File: src/rtl/ipsmacge_pausch.sv
// ipsmacge_pausch - transmit-side 802.3x pause scheduler for the GE MAC.
// Merges per-source congestion levels into one XOFF/XON decision, requests
// pause frames from the pause generator, refreshes XOFF before the peer's
// quanta expires and optionally sends XON (quanta 0) on release.
// Optional build macro IPSMACGE_PAUSCH_STAT_EN adds the pcntclr input and the
// ocntxoff/ocntxon frame counters; without it the FSM behaves identically.
module ipsmacge_pausch #(
    parameter int NREQ    = 4,
    parameter int SLOTCLK = 64
) (
    input  logic            txclk,
    input  logic            txrst,
    input  logic            ppaudis,
    input  logic [15:0]     pcfgqnt,
    input  logic [15:0]     pcfgrfs,
    input  logic [NREQ-1:0] pcfgmsk,
    input  logic            pxonen,
    input  logic [NREQ-1:0] icongs,
    input  logic            paudone,
`ifdef IPSMACGE_PAUSCH_STAT_EN
    input  logic            pcntclr,
    output logic [15:0]     ocntxoff,
    output logic [15:0]     ocntxon,
`endif
    output logic            opaureq,
    output logic [15:0]     opauqnt,
    output logic            oxoff
);

    // Slot counter width; a single-cycle slot still needs one bit.
    localparam int SW = (SLOTCLK > 1) ? $clog2(SLOTCLK) : 1;
    localparam logic [SW-1:0] SLOT_LAST = SW'(SLOTCLK - 1);

    typedef enum logic [1:0] {
        ST_IDLE     = 2'd0,
        ST_XOFF_REQ = 2'd1,
        ST_HOLD     = 2'd2,
        ST_XON_REQ  = 2'd3
    } state_t;

    state_t          r_state;
    state_t          w_state_next;
    logic            r_cong;
    logic [15:0]     r_qnt;
    logic [15:0]     w_qnt_next;
    logic            r_oxoff;
    logic            w_oxoff_next;
    logic [SW-1:0]   r_slot;
    logic [SW-1:0]   w_slot_next;
    logic [15:0]     r_refcnt;
    logic [15:0]     w_refcnt_next;
    logic [NREQ-1:0] w_src_act;
    logic            w_slot_wrap;
    logic [15:0]     w_rfs_eff;

    // Per-source active flags: a source only counts while its mask bit is set.
    genvar gi;
    generate
        for (gi = 0; gi < NREQ; gi++) begin : g_src
            assign w_src_act[gi] = icongs[gi] & pcfgmsk[gi];
        end
    endgenerate

    assign w_slot_wrap = (r_slot == SLOT_LAST);
    // A refresh period of 0 slots would never fire; treat it as 1.
    assign w_rfs_eff   = (pcfgrfs == 16'd0) ? 16'd1 : pcfgrfs;

    // Register the merged congestion level once (gives the 2-clock request latency).
    always_ff @(posedge txclk or posedge txrst) begin
        if (txrst) begin
            r_cong <= 1'b0;
        end else begin
            r_cong <= |w_src_act;
        end
    end

    // FSM state, latched quanta, hold-off status and slot/refresh counters.
    always_ff @(posedge txclk or posedge txrst) begin
        if (txrst) begin
            r_state  <= ST_IDLE;
            r_qnt    <= 16'd0;
            r_oxoff  <= 1'b0;
            r_slot   <= '0;
            r_refcnt <= 16'd0;
        end else begin
            r_state  <= w_state_next;
            r_qnt    <= w_qnt_next;
            r_oxoff  <= w_oxoff_next;
            r_slot   <= w_slot_next;
            r_refcnt <= w_refcnt_next;
        end
    end

    // Next-state logic; quanta is only ever reloaded on entry into a *_REQ state.
    always_comb begin
        w_state_next  = r_state;
        w_qnt_next    = r_qnt;
        w_oxoff_next  = r_oxoff;
        w_slot_next   = r_slot;
        w_refcnt_next = r_refcnt;

        if (ppaudis) begin
            // Global disable overrides everything, including an owed frame.
            w_state_next  = ST_IDLE;
            w_oxoff_next  = 1'b0;
            w_slot_next   = '0;
            w_refcnt_next = 16'd0;
        end else begin
            case (r_state)
                ST_IDLE: begin
                    w_slot_next   = '0;
                    w_refcnt_next = 16'd0;
                    if (r_cong) begin
                        w_state_next = ST_XOFF_REQ;
                        w_qnt_next   = pcfgqnt;
                    end
                end

                ST_XOFF_REQ: begin
                    // An XOFF once requested is always sent, even if congestion clears.
                    if (paudone) begin
                        w_state_next  = ST_HOLD;
                        w_oxoff_next  = 1'b1;
                        w_refcnt_next = w_rfs_eff;
                        w_slot_next   = '0;
                    end
                end

                ST_HOLD: begin
                    if (!r_cong) begin
                        // Release takes priority over a refresh due this cycle.
                        w_slot_next   = '0;
                        w_refcnt_next = 16'd0;
                        if (pxonen) begin
                            w_state_next = ST_XON_REQ;
                            w_qnt_next   = 16'd0;
                        end else begin
                            w_state_next = ST_IDLE;
                            w_oxoff_next = 1'b0;
                        end
                    end else if (w_slot_wrap) begin
                        w_slot_next = '0;
                        if (r_refcnt <= 16'd1) begin
                            // Refresh: resend XOFF before the peer's quanta runs out.
                            w_state_next  = ST_XOFF_REQ;
                            w_qnt_next    = pcfgqnt;
                            w_refcnt_next = 16'd0;
                        end else begin
                            w_refcnt_next = r_refcnt - 16'd1;
                        end
                    end else begin
                        w_slot_next = r_slot + 1'b1;
                    end
                end

                ST_XON_REQ: begin
                    // A completed XON wins over congestion returning in the same cycle;
                    // IDLE then re-requests XOFF on the following clock.
                    if (paudone) begin
                        w_state_next = ST_IDLE;
                        w_oxoff_next = 1'b0;
                    end else if (r_cong) begin
                        w_state_next = ST_XOFF_REQ;
                        w_qnt_next   = pcfgqnt;
                    end
                end

                default: begin
                    w_state_next = ST_IDLE;
                end
            endcase
        end
    end

    assign opaureq = (r_state == ST_XOFF_REQ) || (r_state == ST_XON_REQ);
    assign opauqnt = r_qnt;
    assign oxoff   = r_oxoff;

`ifdef IPSMACGE_PAUSCH_STAT_EN
    logic        w_xoff_done;
    logic        w_xon_done;
    logic [15:0] r_cntxoff;
    logic [15:0] r_cntxon;

    // A frame counts only when the FSM actually accepts its completion.
    assign w_xoff_done = !ppaudis && paudone && (r_state == ST_XOFF_REQ);
    assign w_xon_done  = !ppaudis && paudone && (r_state == ST_XON_REQ);

    // Sent-frame counters; clear beats increment, natural 16-bit wrap.
    always_ff @(posedge txclk or posedge txrst) begin
        if (txrst) begin
            r_cntxoff <= 16'd0;
            r_cntxon  <= 16'd0;
        end else if (pcntclr) begin
            r_cntxoff <= 16'd0;
            r_cntxon  <= 16'd0;
        end else begin
            if (w_xoff_done) begin
                r_cntxoff <= r_cntxoff + 16'd1;
            end
            if (w_xon_done) begin
                r_cntxon <= r_cntxon + 16'd1;
            end
        end
    end

    assign ocntxoff = r_cntxoff;
    assign ocntxon  = r_cntxon;
`endif

endmodule

File: config.mk
export PLATFORM = asap7
export DESIGN_NAME = ipsmacge_pausch
export DESIGN_NICKNAME = d
export VERILOG_FILES = /design/src/rtl/ipsmacge_pausch.sv
export SDC_FILE = /design/constraint.sdc
export NUM_CORES = 1
export LEC_CHECK = 0
export BUFFER_PORTS_ARGS = -buffer_cell BUFx2_ASAP7_75t_R
export CORE_ASPECT_RATIO = 0.75
export CORE_MARGIN = 0.5
export CORE_UTILIZATION = 40
export CORNER = TC
export CTS_CLUSTER_DIAMETER = 50
export DETAILED_ROUTE_END_ITERATION = 8
export GPL_TIMING_DRIVEN = 1
export HOLD_SLACK_MARGIN = 2.0
export PLACE_DENSITY = 0.63
export SLEW_MARGIN = 40
export SYNTH_ARGS = -nofsm -noshare
export SYNTH_HDL_FRONTEND = slang
export SYNTH_SLANG_ARGS = --single-unit
File: constraint.sdc
# times in ps, capacitances in fF
create_clock -name txclk -period 425 [get_ports txclk]
set_input_delay 63.75 -clock txclk [delete_from_list [all_inputs] [get_ports txclk]]
set_output_delay 63.75 -clock txclk [all_outputs]
set_load 5 [all_outputs]
# Word-level counts from Yosys, hierarchy flattened
# Index checks and enable logic that the tools add are counted.
# word_totals
ff_bits	42
input_bits	45
output_inout_bits	18
word_cells	74
# classes
n_addsub	2
magnitude_cmp	1
n_eq_ne	14
muxes	34
bitwise_logic	5
reduce_logical	12
# op_table
cell	n
$mux 16	12
$pmux 16 s3	2
$mux 6	4
$ne 3x3->1 const B	7
$pmux 6 s3	1
$le 16x1->1 const B	1
$logic_not 16->1	1
$mux 2	8
$sub 16x1->16 const B	1
$ne 4x4->1 const B	2
$pmux 2 s4	1
$reduce_bool 4->1	2
$add 6x1->6 const B	1
$eq 6x6->1 const B	1
$reduce_and 3->1	2
$reduce_and 6->1	1
$mux 1	5
$reduce_and 5->1	1
$and 1x1->1	4
$eq 2x2->1 const B	2
$reduce_or 4->1	1
$pmux 1 s3	1
$reduce_bool 3->1	1
$eq 2x1->1 const B	1
5 further kinds	5

# Logic depth before layout (Yosys ltp)
# Gate-level depths: netlist of run 1.
# logic_depth
depth_word	6
ltp_mapped	8
depth_no_buf	5

# Least setup slack after synthesis of run 1
# Ideal clock, no wire load.
# synth_path
kind	reg2reg
start	register r_refcnt[8]
end	register r_qnt[0] (netlist: opauqnt[0])
setup_ps	19.0
arrival_ps	290.3
required_ps	406.0
setup_slack_ps	115.8
path_stages_with_launch	8
path_buffers	2
period_less_slack_ps	309.2
path_cell_list	DFFASRHQNx1 > AND4x2 > AND4x1 > BUFx3 > OAI22x1 > NOR2x1 > BUFx3 > OA21x2
# synth_between
elab_chain_cells	3
# synth_lines
element	line_no	rtl
start: declaration	50	logic [15:0] r_refcnt;
start signal: assignment	90	r_refcnt <= w_refcnt_next;
$le 16x1->1	143	if (r_refcnt <= 16'd1) begin
$ne 3x3->1 (no source line)	n/a	
$reduce_and 6->1 (no source line)	n/a	
end signal: assignment	87	r_qnt <= w_qnt_next;
end: declaration	44	logic [15:0] r_qnt;
# No other way between the ends.
# A chain may end at the register's enable or synchronous reset.

# Worst setup path in the final report of run 1
# layout_path
start	register r_refcnt[8]
end	register r_qnt[7] (netlist: opauqnt[7])
# Same word-level chain as after synthesis.

==> results.yml, run 1 <==
status:
  status: "finished, final reports clean"
synthesis:
  ys_warn_count: 1
  synth-seq-area-share: 0.427
  synth_area_per_cell_sq_um: 0.135
  synth_cells: 277
  syn_area_sq_um: 37.3
  ys_types: 33
  ys_ff_latch: 42
sta:
  setup_viol: 0
  finalMaxSlewViolations: 0
  fmax_mhz: 2900
  timing.slew.headroom: 0.589
  fin_crit_ps: 344
  fin_setup_tns_ps: 0
  grt_setup_unrepaired: "false"
  worstMarginPinSlew_ps: 131
  fin_ws_ps: 80.8
  period_share: 0.810
  hold_viol: 0
  fin_skew_ps: 3.66
worst_setup_path:
  worstSetupStartpointType: "register"
  path_cells: "AND4x2 > AND4x1 > OAI22x1 > NOR2x1 > OA21x2"
  slowest_delay_ps: 77
  end_kind: "register"
  r2r_slack_ps: 81
  r2r_cells: 5
  r2r-start: "r_refcnt[8]$_DFFE_PP0P_"
  path_delay_family: "simple AND/OR/NAND/NOR gates"
  cp_num_buf_inv: 0
  path_class: "register to register"
  worstPathMaxFanout: 16
  crit_path_top_delay_cell: "DFFASRHQNx1"
  reg2reg_to: "opauqnt[7]$_DFFE_PP0P_"
  worstPathArrival_ps: 384
  cp.required_ps: 465
layout:
  drive_gt1_frac: 0.342
  area_growth_syn_to_layout_pct: 21.4
  diodes: 0
  final_net_count: 421
  postLayoutCoreUtil: 0.504
  n_fill_cell: 491
  fin_area_sq_um: 45.2
clocking:
  cts_tree: "built"
  clk_pin_slew_worst_paths_ps: 25
  clk_root_buffer_cell: "BUFx4"
  postCtsSetupBuffers: 0
  clkLatencyLatePin_ps: 57
  cts.path.max_buffers: 2
  htreeDepth: 2
  cts.sinks: 42
  cts_made_buffers: 5
  hold_buffers: 0
  cts_resized: 0
power:
  vdd_drop_max_mv: 4.28
  p_leak_nw: 30.4
  powerDensity_nw_per_um2: 9810
route:
  top_layer: "M5"
  dr.pass1.iters: 2
  final_antenna_net_count: 0
  vias_per_cell: 6.91
  vias: 3018
  dr_wl_m4_microns: 91
  route.detailed.drc: 0
  wl_m3_microns: 346
  m2_length_microns: 319
  drtIter0Drc: 77
  wl_per_cell_microns: 1.77
  routed_wirelength_microns: 773
global_routing:
  grt_max_degree: 43
  grt_usage: 0.0846
  grt_pass1_wl_microns: 1260
  grt-ovfl-total: 0
  grt_pass1_vias: 2711
die:
  io_pins: 63
  dieArea_sq_um: 114
  rows: 30
  core_sq_um: 89.7
  initial_utilization: 0.416
  die_x_microns: 12.1
  die_y_microns: 9.36
worst_hold_path:
  hold_class: "primary input to register"
  worstHoldEndpoint: "oxoff$_DFFE_PP0P_"
  hold_depth: 2
  min_from: "ppaudis"
place:
  place_congestion: 0.548
  io_buffers: 62
  place_ws_ps: 83.1
  hpwl_microns: 559
  placed_cell_area_sq_um: 44.5
run:
  maxCapViolCount: 0
[area by class of cell]
| type | instances | area (sq um) | area share |
|---|---|---|---|
| clock buffer | 6 | 0.583 | 0.0129 |
| clock inverter | 2 | 0.160 | 0.00355 |
| inverter | 41 | 1.84 | 0.0406 |
| multi-input combinational | 176 | 18.1 | 0.400 |
| sequential | 42 | 15.9 | 0.352 |
| tap | 60 | 1.75 | 0.0387 |
| tie | 42 | 1.84 | 0.0406 |
| timing repair buffer | 68 | 5.04 | 0.112 |
[cell usage after synthesis (all sizes together)]
cell / instances / area (sq um)
AND2: 25 / 2.19
AND3: 6 / 0.525
AND4: 10 / 1.04
AO21: 10 / 0.875
AO22: 4 / 0.539
AO221: 1 / 0.146
AO32: 28 / 3.27
AOI21: 7 / 0.816
AOI211: 1 / 0.175
BUF: 17 / 1.37
DFFASRHQN: 42 / 15.9
INV: 41 / 1.84
NAND2: 6 / 0.525
NAND3: 1 / 0.160
NOR2: 4 / 0.408
NOR3: 1 / 0.160
OA21: 18 / 1.84
OA211: 2 / 0.233
OAI21: 16 / 1.87
OAI22: 1 / 0.146
OR2: 2 / 0.175
OR3: 26 / 2.27
OR4: 6 / 0.627
OR5: 1 / 0.117
TIEHI: 1 / 0.0437
[layout by cell type, fill, tap and decap left out, types with 2 or more instances in the layout]
master,count
BUFx2,63
DFFASRHQNx1,42
TIEHIx1,42
INVx1,39
AO32x1,28
OR3x1,26
AND2x2,25
OA21x2,18
OAI21x1,16
AO21x1,10
AND4x1,9
AOI21x1,7
AND3x1,6
NAND2x1,6
BUFx3,6
OR4x1,5
BUFx4,5
NOR2x1,3
AO22x1,3
INVx3,2
OA211x2,2
OR2x2,2
[power by group]
group	internal [W]	switching, W
registers	0.000131	0.0000153
logic	0.0000960	0.000136
clock network	0.0000258	0.0000394
[flip-flops by register name (all words and copies together) (netlist names)]
| register | count |
|---|---|
| r_refcnt | 16 |
| r_state | 2 |
| opauqnt | 16 |
| oxoff | 1 |
| r_cong | 1 |
| r_slot | 6 |
[worst max-delay path by stage]
stage	from	end	slack, ps	cells past startpoint
after floorplan	r_refcnt[8]$_DFFE_PP0P_	opauqnt[0]$_DFFE_PP0P_	116	7
after global placement	r_refcnt[8]$_DFFE_PP0P_	opauqnt[6]$_DFFE_PP0P_	84	5
after detailed placement	r_refcnt[8]$_DFFE_PP0P_	opauqnt[2]$_DFFE_PP0P_	83	5
after CTS	r_refcnt[8]$_DFFE_PP0P_	opauqnt[2]$_DFFE_PP0P_	81	5
after global routing	r_refcnt[8]$_DFFE_PP0P_	opauqnt[7]$_DFFE_PP0P_	70	5
final	r_refcnt[8]$_DFFE_PP0P_	opauqnt[7]$_DFFE_PP0P_	81	5
[per-layer routing]
metal  GRT usage  vias up
M1             -     1150
M2         0.220     1630
M3         0.150      215
M4        0.0287       23
M5        0.0181        0
M6             0        0
M7             0        -
[stage by stage]
stage | hold slack [ps] | instances | total power, W
after floorplan | 59.3 | 318 | 0.000339
after global placement | 64.2 | 429 | 0.000379
after detailed placement | 65.2 | 429 | 0.000380
after CTS | 19.3 | 437 | 0.000445
after global routing | 19.2 | 437 | 0.000459
final | 20.5 | 437 | 0.000444
[kinds of logic (layout without fill, tap and decap cells)]
family / Yosys count / after routing / share of synthesized area
AOI/OAI and AO/OA: 88 / 88 / 0.266
buffers and inverters: 58 / 117 / 0.0861
DFF: 42 / 42 / 0.427
other: 1 / 42 / 0.00117
and+or+nand+nor: 88 / 88 / 0.220
Power figures use the tool's default switching activity.
==> run 2, diff against run 1 <==
PLACE_DENSITY = 0.65   (was 0.63)
clock period = 290 ps   (was 425 ps; I/O delays follow)
==> results.yml, run 2 (synthesis gave the netlist of run 1 again) <==
route:
  final_antenna_net_count: 0
  wl_m3_microns: 344
  dr.pass1.iters: 3
  routed_wirelength_microns: 817
  wl_per_cell_microns: 1.77
  drtIter0Drc: 74
  route.detailed.drc: 0
  vias_per_cell: 6.83
  dr_wl_m4_microns: 99
  vias: 3154
  m2_length_microns: 351
global_routing:
  grt_pass1_vias: 2958
  grt_pass1_wl_microns: 1340
  grt-ovfl-total: 0
  grt_max_degree: 43
  grt_usage: 0.0892
worst_setup_path:
  worstPathArrival_ps: 320
  crit_path_top_delay_cell: "DFFASRHQNx1"
  cp.required_ps: 330
  path_cells: "AND4x1 > AND4x2 > OAI22x1 > NOR2x1 > BUFx3 > OA21x2"
  path_class: "register to register"
  slowest_delay_ps: 76
  worstPathMaxFanout: 16
  end_kind: "register"
  worstSetupStartpointType: "register"
run:
  maxCapViolCount: 0
power:
  p_seq_frac: 0.302
  p_switching_w: 0.000289
  internal_power_w: 0.000408
  comb_power_share: 0.540
  p_leak_nw: 34.8
  vdd_drop_max_mv: 6.22
  power_w: 0.000698
  sw_frac_of_total: 0.415
  p_clk_frac: 0.158
  powerDensity_nw_per_um2: 14600
die:
  die_y_microns: 9.36
  die_x_microns: 12.1
  io_pins: 63
  initial_utilization: 0.416
  rows: 30
  dieArea_sq_um: 114
  core_sq_um: 89.7
sta:
  worstMarginPinSlew_ps: 129
  fmax_mhz: 3570
  timing.slew.headroom: 0.597
  period_share: 0.966
  hold_ws_ps: 6.77
  fin_setup_tns_ps: 0
  grt_setup_unrepaired: "false"
  finalMaxSlewViolations: 0
  fin_skew_ps: 3.97
  fin_crit_ps: 280
  hold_viol: 0
  setup_viol: 0
clocking:
  cts_made_buffers: 5
  clk_root_buffer_cell: "BUFx4"
  cts_tree: "built"
  clkLatencyLatePin_ps: 57
  clk_pin_slew_worst_paths_ps: 26
  cts.sinks: 42
  cts.path.max_buffers: 2
  htreeDepth: 2
layout:
  n_fill_cell: 514
  seq_area_sq_um: 15.9
  final_common_cell: "BUFx2"
  multi_input_area_sq_um: 18.1
  area_growth_syn_to_layout_pct: 27.9
  drive_gt1_frac: 0.391
  diodes: 0
  final_net_count: 446
  fin_cells: 462
  mostFrequentLayoutCells: "63 x BUFx2, 42 x DFFASRHQNx1, 42 x TIEHIx1, 39 x INVx1, 29 x BUFx3"
place:
  dpl.cell_count: 449
  hpwl_microns: 609
  place_congestion: 0.558
  io_buffers: 62
status:
  status: "finished, final reports clean"
worst_hold_path:
  hold_class: "primary input to register"
## run 2: worst paths after layout
check / start / end / slack (ps) / depth (start not counted)
max in group asynchronous: txrst / r_cong$_DFF_PP0_ / 230 / 3
max: r_refcnt[1]$_DFFE_PP0P_ / opauqnt[6]$_DFFE_PP0P_ / 10 / 6
min reg2reg: r_slot[5]$_DFFE_PP0P_ / r_slot[5]$_DFFE_PP0P_ / 63 / 1
max reg2reg: r_refcnt[1]$_DFFE_PP0P_ / opauqnt[6]$_DFFE_PP0P_ / 10 / 6
min in group asynchronous: txrst / r_refcnt[11]$_DFFE_PP0P_ / 24 / 3
min: icongs[0] / r_cong$_DFF_PP0_ / 7 / 2
## run 2: power by group through the flow
stage	clock network, W	registers (W)	logic (W)
after floorplan	0	0.000215	0.000281
after global placement	0	0.000215	0.000364
after detailed placement	0	0.000216	0.000366
after CTS	0.000112	0.000211	0.000369
after global routing	0.000115	0.000213	0.000393
final	0.000110	0.000211	0.000377
## run 2: per-layer routing
layer	track usage	part of all wire	up-vias
M7	0	0	-
M2	0.238	0.43	1685
M4	0.0270	0.12	36
M3	0.155	0.42	233
M1	-	-	1200
M6	0	0	0
M5	0.0196	0.026	0
## run 2: worst max-delay path: cells and delay by family (launching register included)
kind                   cells  cell delay [ps]
AND/OR/NAND/NOR            3              100
flip-flops                 1               76
AO/OA/AOI/OAI              2               51
buffers and inverters      1               32
## run 2: stage by stage
stage / setup WS (ps) / cell area (sq um) / util
4_1_cts: 0.236 / 47.4 / 0.528
3_5_place_dp: -0.573 / 46.3 / 0.516
6_report: 9.90 / 47.7 / 0.532
2_1_floorplan: -17.2 / 39.1 / -
3_3_place_gp: -0.840 / 46.3 / 0.516
5_1_grt: 2.69 / 47.7 / 0.532
## run 2: cell type report
type                            instances  area share
Sequential cell                        42       0.334
Tap cell                               60      0.0367
Clock inverter                          2     0.00398
Multi-Input combinational cell        176       0.381
Clock buffer                            6      0.0150
Inverter                               41      0.0385
Timing Repair Buffer                   93       0.153
Tie cell                               42      0.0385
## run 2: what timing repair did
item,4_1_cts,5_1_grt
cloned,0,0
setup endpoints to repair,14,21
setup buffers,1,3
resized for setup,1,2
hold endpoints to repair,1,0
pin swaps,0,1
hold buffers,1,0
==> run 3, diff against run 2 <==
ABC_AREA = 1   (was unset)
PLACE_DENSITY = 0.64   (was 0.65)
==> results.yml, run 3 <==
clocking:
  htreeDepth: 2
  cts_tree: "built"
  clkLatencyLatePin_ps: 59
  clk_root_buffer_cell: "BUFx4"
  cts.sinks: 42
  cts_made_buffers: 5
  clk_pin_slew_worst_paths_ps: 29
  cts.path.max_buffers: 2
die:
  initial_utilization: 0.406
  dieArea_sq_um: 130
  rows: 33
  core_sq_um: 106
  io_pins: 63
  die_x_microns: 13.0
  die_y_microns: 9.99
synthesis:
  synth_area_per_cell_sq_um: 0.134
  ys.flop_type: "DFFASRHQNx1"
  synth_compound_area_frac: 0.283
  ys_async_sr_fraction: 1.00
  ys_ff_latch: 42
  yosysTopAreaCellShare: 0.369
  synth_cells: 322
  ys_warn_count: 1
  synth_simple_gate_area_frac: 0.227
  synth_area_leader_cell: "DFFASRHQNx1"
  synth_common_cells: "53 x OAI21x1, 42 x DFFASRHQNx1, 41 x INVx1"
  syn_area_sq_um: 43.1
  ys_top_cells_by_area: "DFFASRHQNx1 37%, OAI21x1 14%, NAND2x1 8.1%, NOR2x1 5.7%, AO21x1 4.9%"
  synth_most_common_cell: "OAI21x1"
  ys_types: 30
  yosys.area_share.xor_xnor: 0.0409
  synthAdderAreaFrac: 0
  synth-seq-area-share: 0.369
  synth_comb_area_leader: "compound AO/OA/AOI/OAI gates"
global_routing:
  grt_pass1_vias: 3086
  grt_usage: 0.0835
  grt_max_degree: 43
  grt_pass1_wl_microns: 1400
  grt-ovfl-total: 0
power:
  p_clk_frac: 0.092
  vdd_drop_max_mv: 4.43
  sw_frac_of_total: 0.499
  comb_power_share: 0.687
  powerDensity_nw_per_um2: 20700
  p_switching_w: 0.000563
  internal_power_w: 0.000565
  p_seq_frac: 0.222
  p_leak_nw: 39.4
place:
  place_ws_ps: -2.76
  place_congestion: 0.575
  hpwl_microns: 650
  io_buffers: 62
layout:
  final_common_cell: "BUFx2"
  n_fill_cell: 581
  multi_input_area_sq_um: 23.8
  drive_gt1_frac: 0.300
  mostFrequentLayoutCells: "68 x BUFx2, 53 x OAI21x1, 42 x DFFASRHQNx1, 42 x TIEHIx1, 40 x INVx1"
  area_growth_syn_to_layout_pct: 26.6
  final_net_count: 501
  diodes: 0
  seq_area_sq_um: 15.9
  postLayoutCoreUtil: 0.514
sta:
  period_share: 0.975
  hold_viol: 0
  fin_ws_ps: 7.26
  hold_ws_ps: 3.01
  grt_setup_unrepaired: "false"
  timing.slew.headroom: 0.587
  fin_skew_ps: 4.04
  fmax_mhz: 3540
  setup_viol: 0
  worstMarginPinSlew_ps: 132
  finalMaxSlewViolations: 0
  fin_crit_ps: 283
  fin_setup_tns_ps: 0
worst_setup_path:
  worstSetupStartpointType: "register"
  r2r-start: "r_refcnt[6]$_DFFE_PP0P_"
  end_kind: "output port"
  path_class: "register to output port"
  path_cells: "BUFx3 > INVx3 > BUFx3 > BUFx2"
  path_delay_family: "buffers and inverters"
  slowest_delay_ps: 80
  startpoint: "r_state[0]$_DFFE_PP0P_"
  r2r_cells: 8
  cp.required_ps: 247
  cp_num_buf_inv: 4
  crit_path_frequent_cell: "BUFx3"
  worstPathMaxFanout: 9
  worstPathArrival_ps: 239
  r2r_slack_ps: 10
  crit_path_top_delay_cell: "DFFASRHQNx1"
  endpoint: "opaureq"
  reg2reg_to: "opauqnt[2]$_DFFE_PP0P_"
  path_depth: 4
status:
  status: "finished, final reports clean"
route:
  routed_wirelength_microns: 841
  drtIter0Drc: 67
  route.detailed.drc: 0
  vias: 3310
  wl_m3_microns: 400
  m2_length_microns: 350
  vias_per_cell: 6.33
  final_antenna_net_count: 0
  wl_per_cell_microns: 1.61
  dr.pass1.iters: 4
  dr_wl_m4_microns: 73
worst_hold_path:
  hold_class: "primary input to register"
run:
  maxCapViolCount: 0
-- run 3: cells by family after synthesis --
logic type / after synthesis
AOI/OAI and AO/OA: 108
xor gates and xnor gates: 11
buffers and inverters: 58
DFF: 42
other: 1
and+or+nand+nor: 102
-- run 3: per-stage QoR --
stage | instances | cell area [sq um] | power (W)
after floorplan | 363 | 45.1 | 0.000886
after CTS | 514 | 53.8 | 0.00112
after global routing | 523 | 54.6 | 0.00117
final | 523 | 54.6 | 0.00113
after detailed placement | 506 | 52.8 | 0.00102
after global placement | 506 | 52.8 | 0.00102
-- run 3: final cells by class --
type | instances | area share
clock buffers | 5 | 0.00935
clock inverters | 3 | 0.00908
inverters | 44 | 0.0368
multi-input cells | 221 | 0.436
flip-flops and latches | 42 | 0.292
well taps | 66 | 0.0352
tie cells | 42 | 0.0336
repair buffers | 100 | 0.148
-- run 3: power groups by stage --
| stage | Sequential [W] | Combinational (W) | Clock (W) |
|---|---|---|---|
| 2_1_floorplan | 0.000259 | 0.000627 | 0 |
| 3_3_place_gp | 0.000255 | 0.000763 | 0 |
| 3_5_place_dp | 0.000256 | 0.000766 | 0 |
| 4_1_cts | 0.000251 | 0.000768 | 0.000105 |
| 5_1_grt | 0.000253 | 0.000808 | 0.000110 |
| 6_report | 0.000250 | 0.000774 | 0.000104 |
-- run 3: worst min path at each step --
stage	start	end	slack (ps)	cells past startpoint
after floorplan	pcfgrfs[3]	r_refcnt[3]$_DFFE_PP0P_	51	2
after global placement	r_slot[5]$_DFFE_PP0P_	r_slot[5]$_DFFE_PP0P_	64	1
after detailed placement	r_slot[5]$_DFFE_PP0P_	r_slot[5]$_DFFE_PP0P_	64	1
after CTS	pcfgqnt[4]	opauqnt[4]$_DFFE_PP0P_	2	3
after global routing	pcfgqnt[15]	opauqnt[15]$_DFFE_PP0P_	2	3
final	pcfgqnt[15]	opauqnt[15]$_DFFE_PP0P_	3	3
-- run 3: worst min-delay path: stages --
cell     delay, ps
BUFx2           16
NAND2x1         12
OAI21x1         10
-- run 3: layer usage --
layer,share of wire,up-vias,track usage
M1,-,1279,-
M2,0.42,1823,0.204
M3,0.48,173,0.166
M4,0.087,35,0.0207
M5,0.020,0,0.0155
M6,0,0,0
M7,0,-,0
-- run 3: repair_timing --
action	in CTS	in global routing
hold buffers	0	6
pin swaps	0	1
endpoints found under the hold margin	0	6
setup buffers	0	3
resized for setup	1	0
setup endpoints to repair	14	17
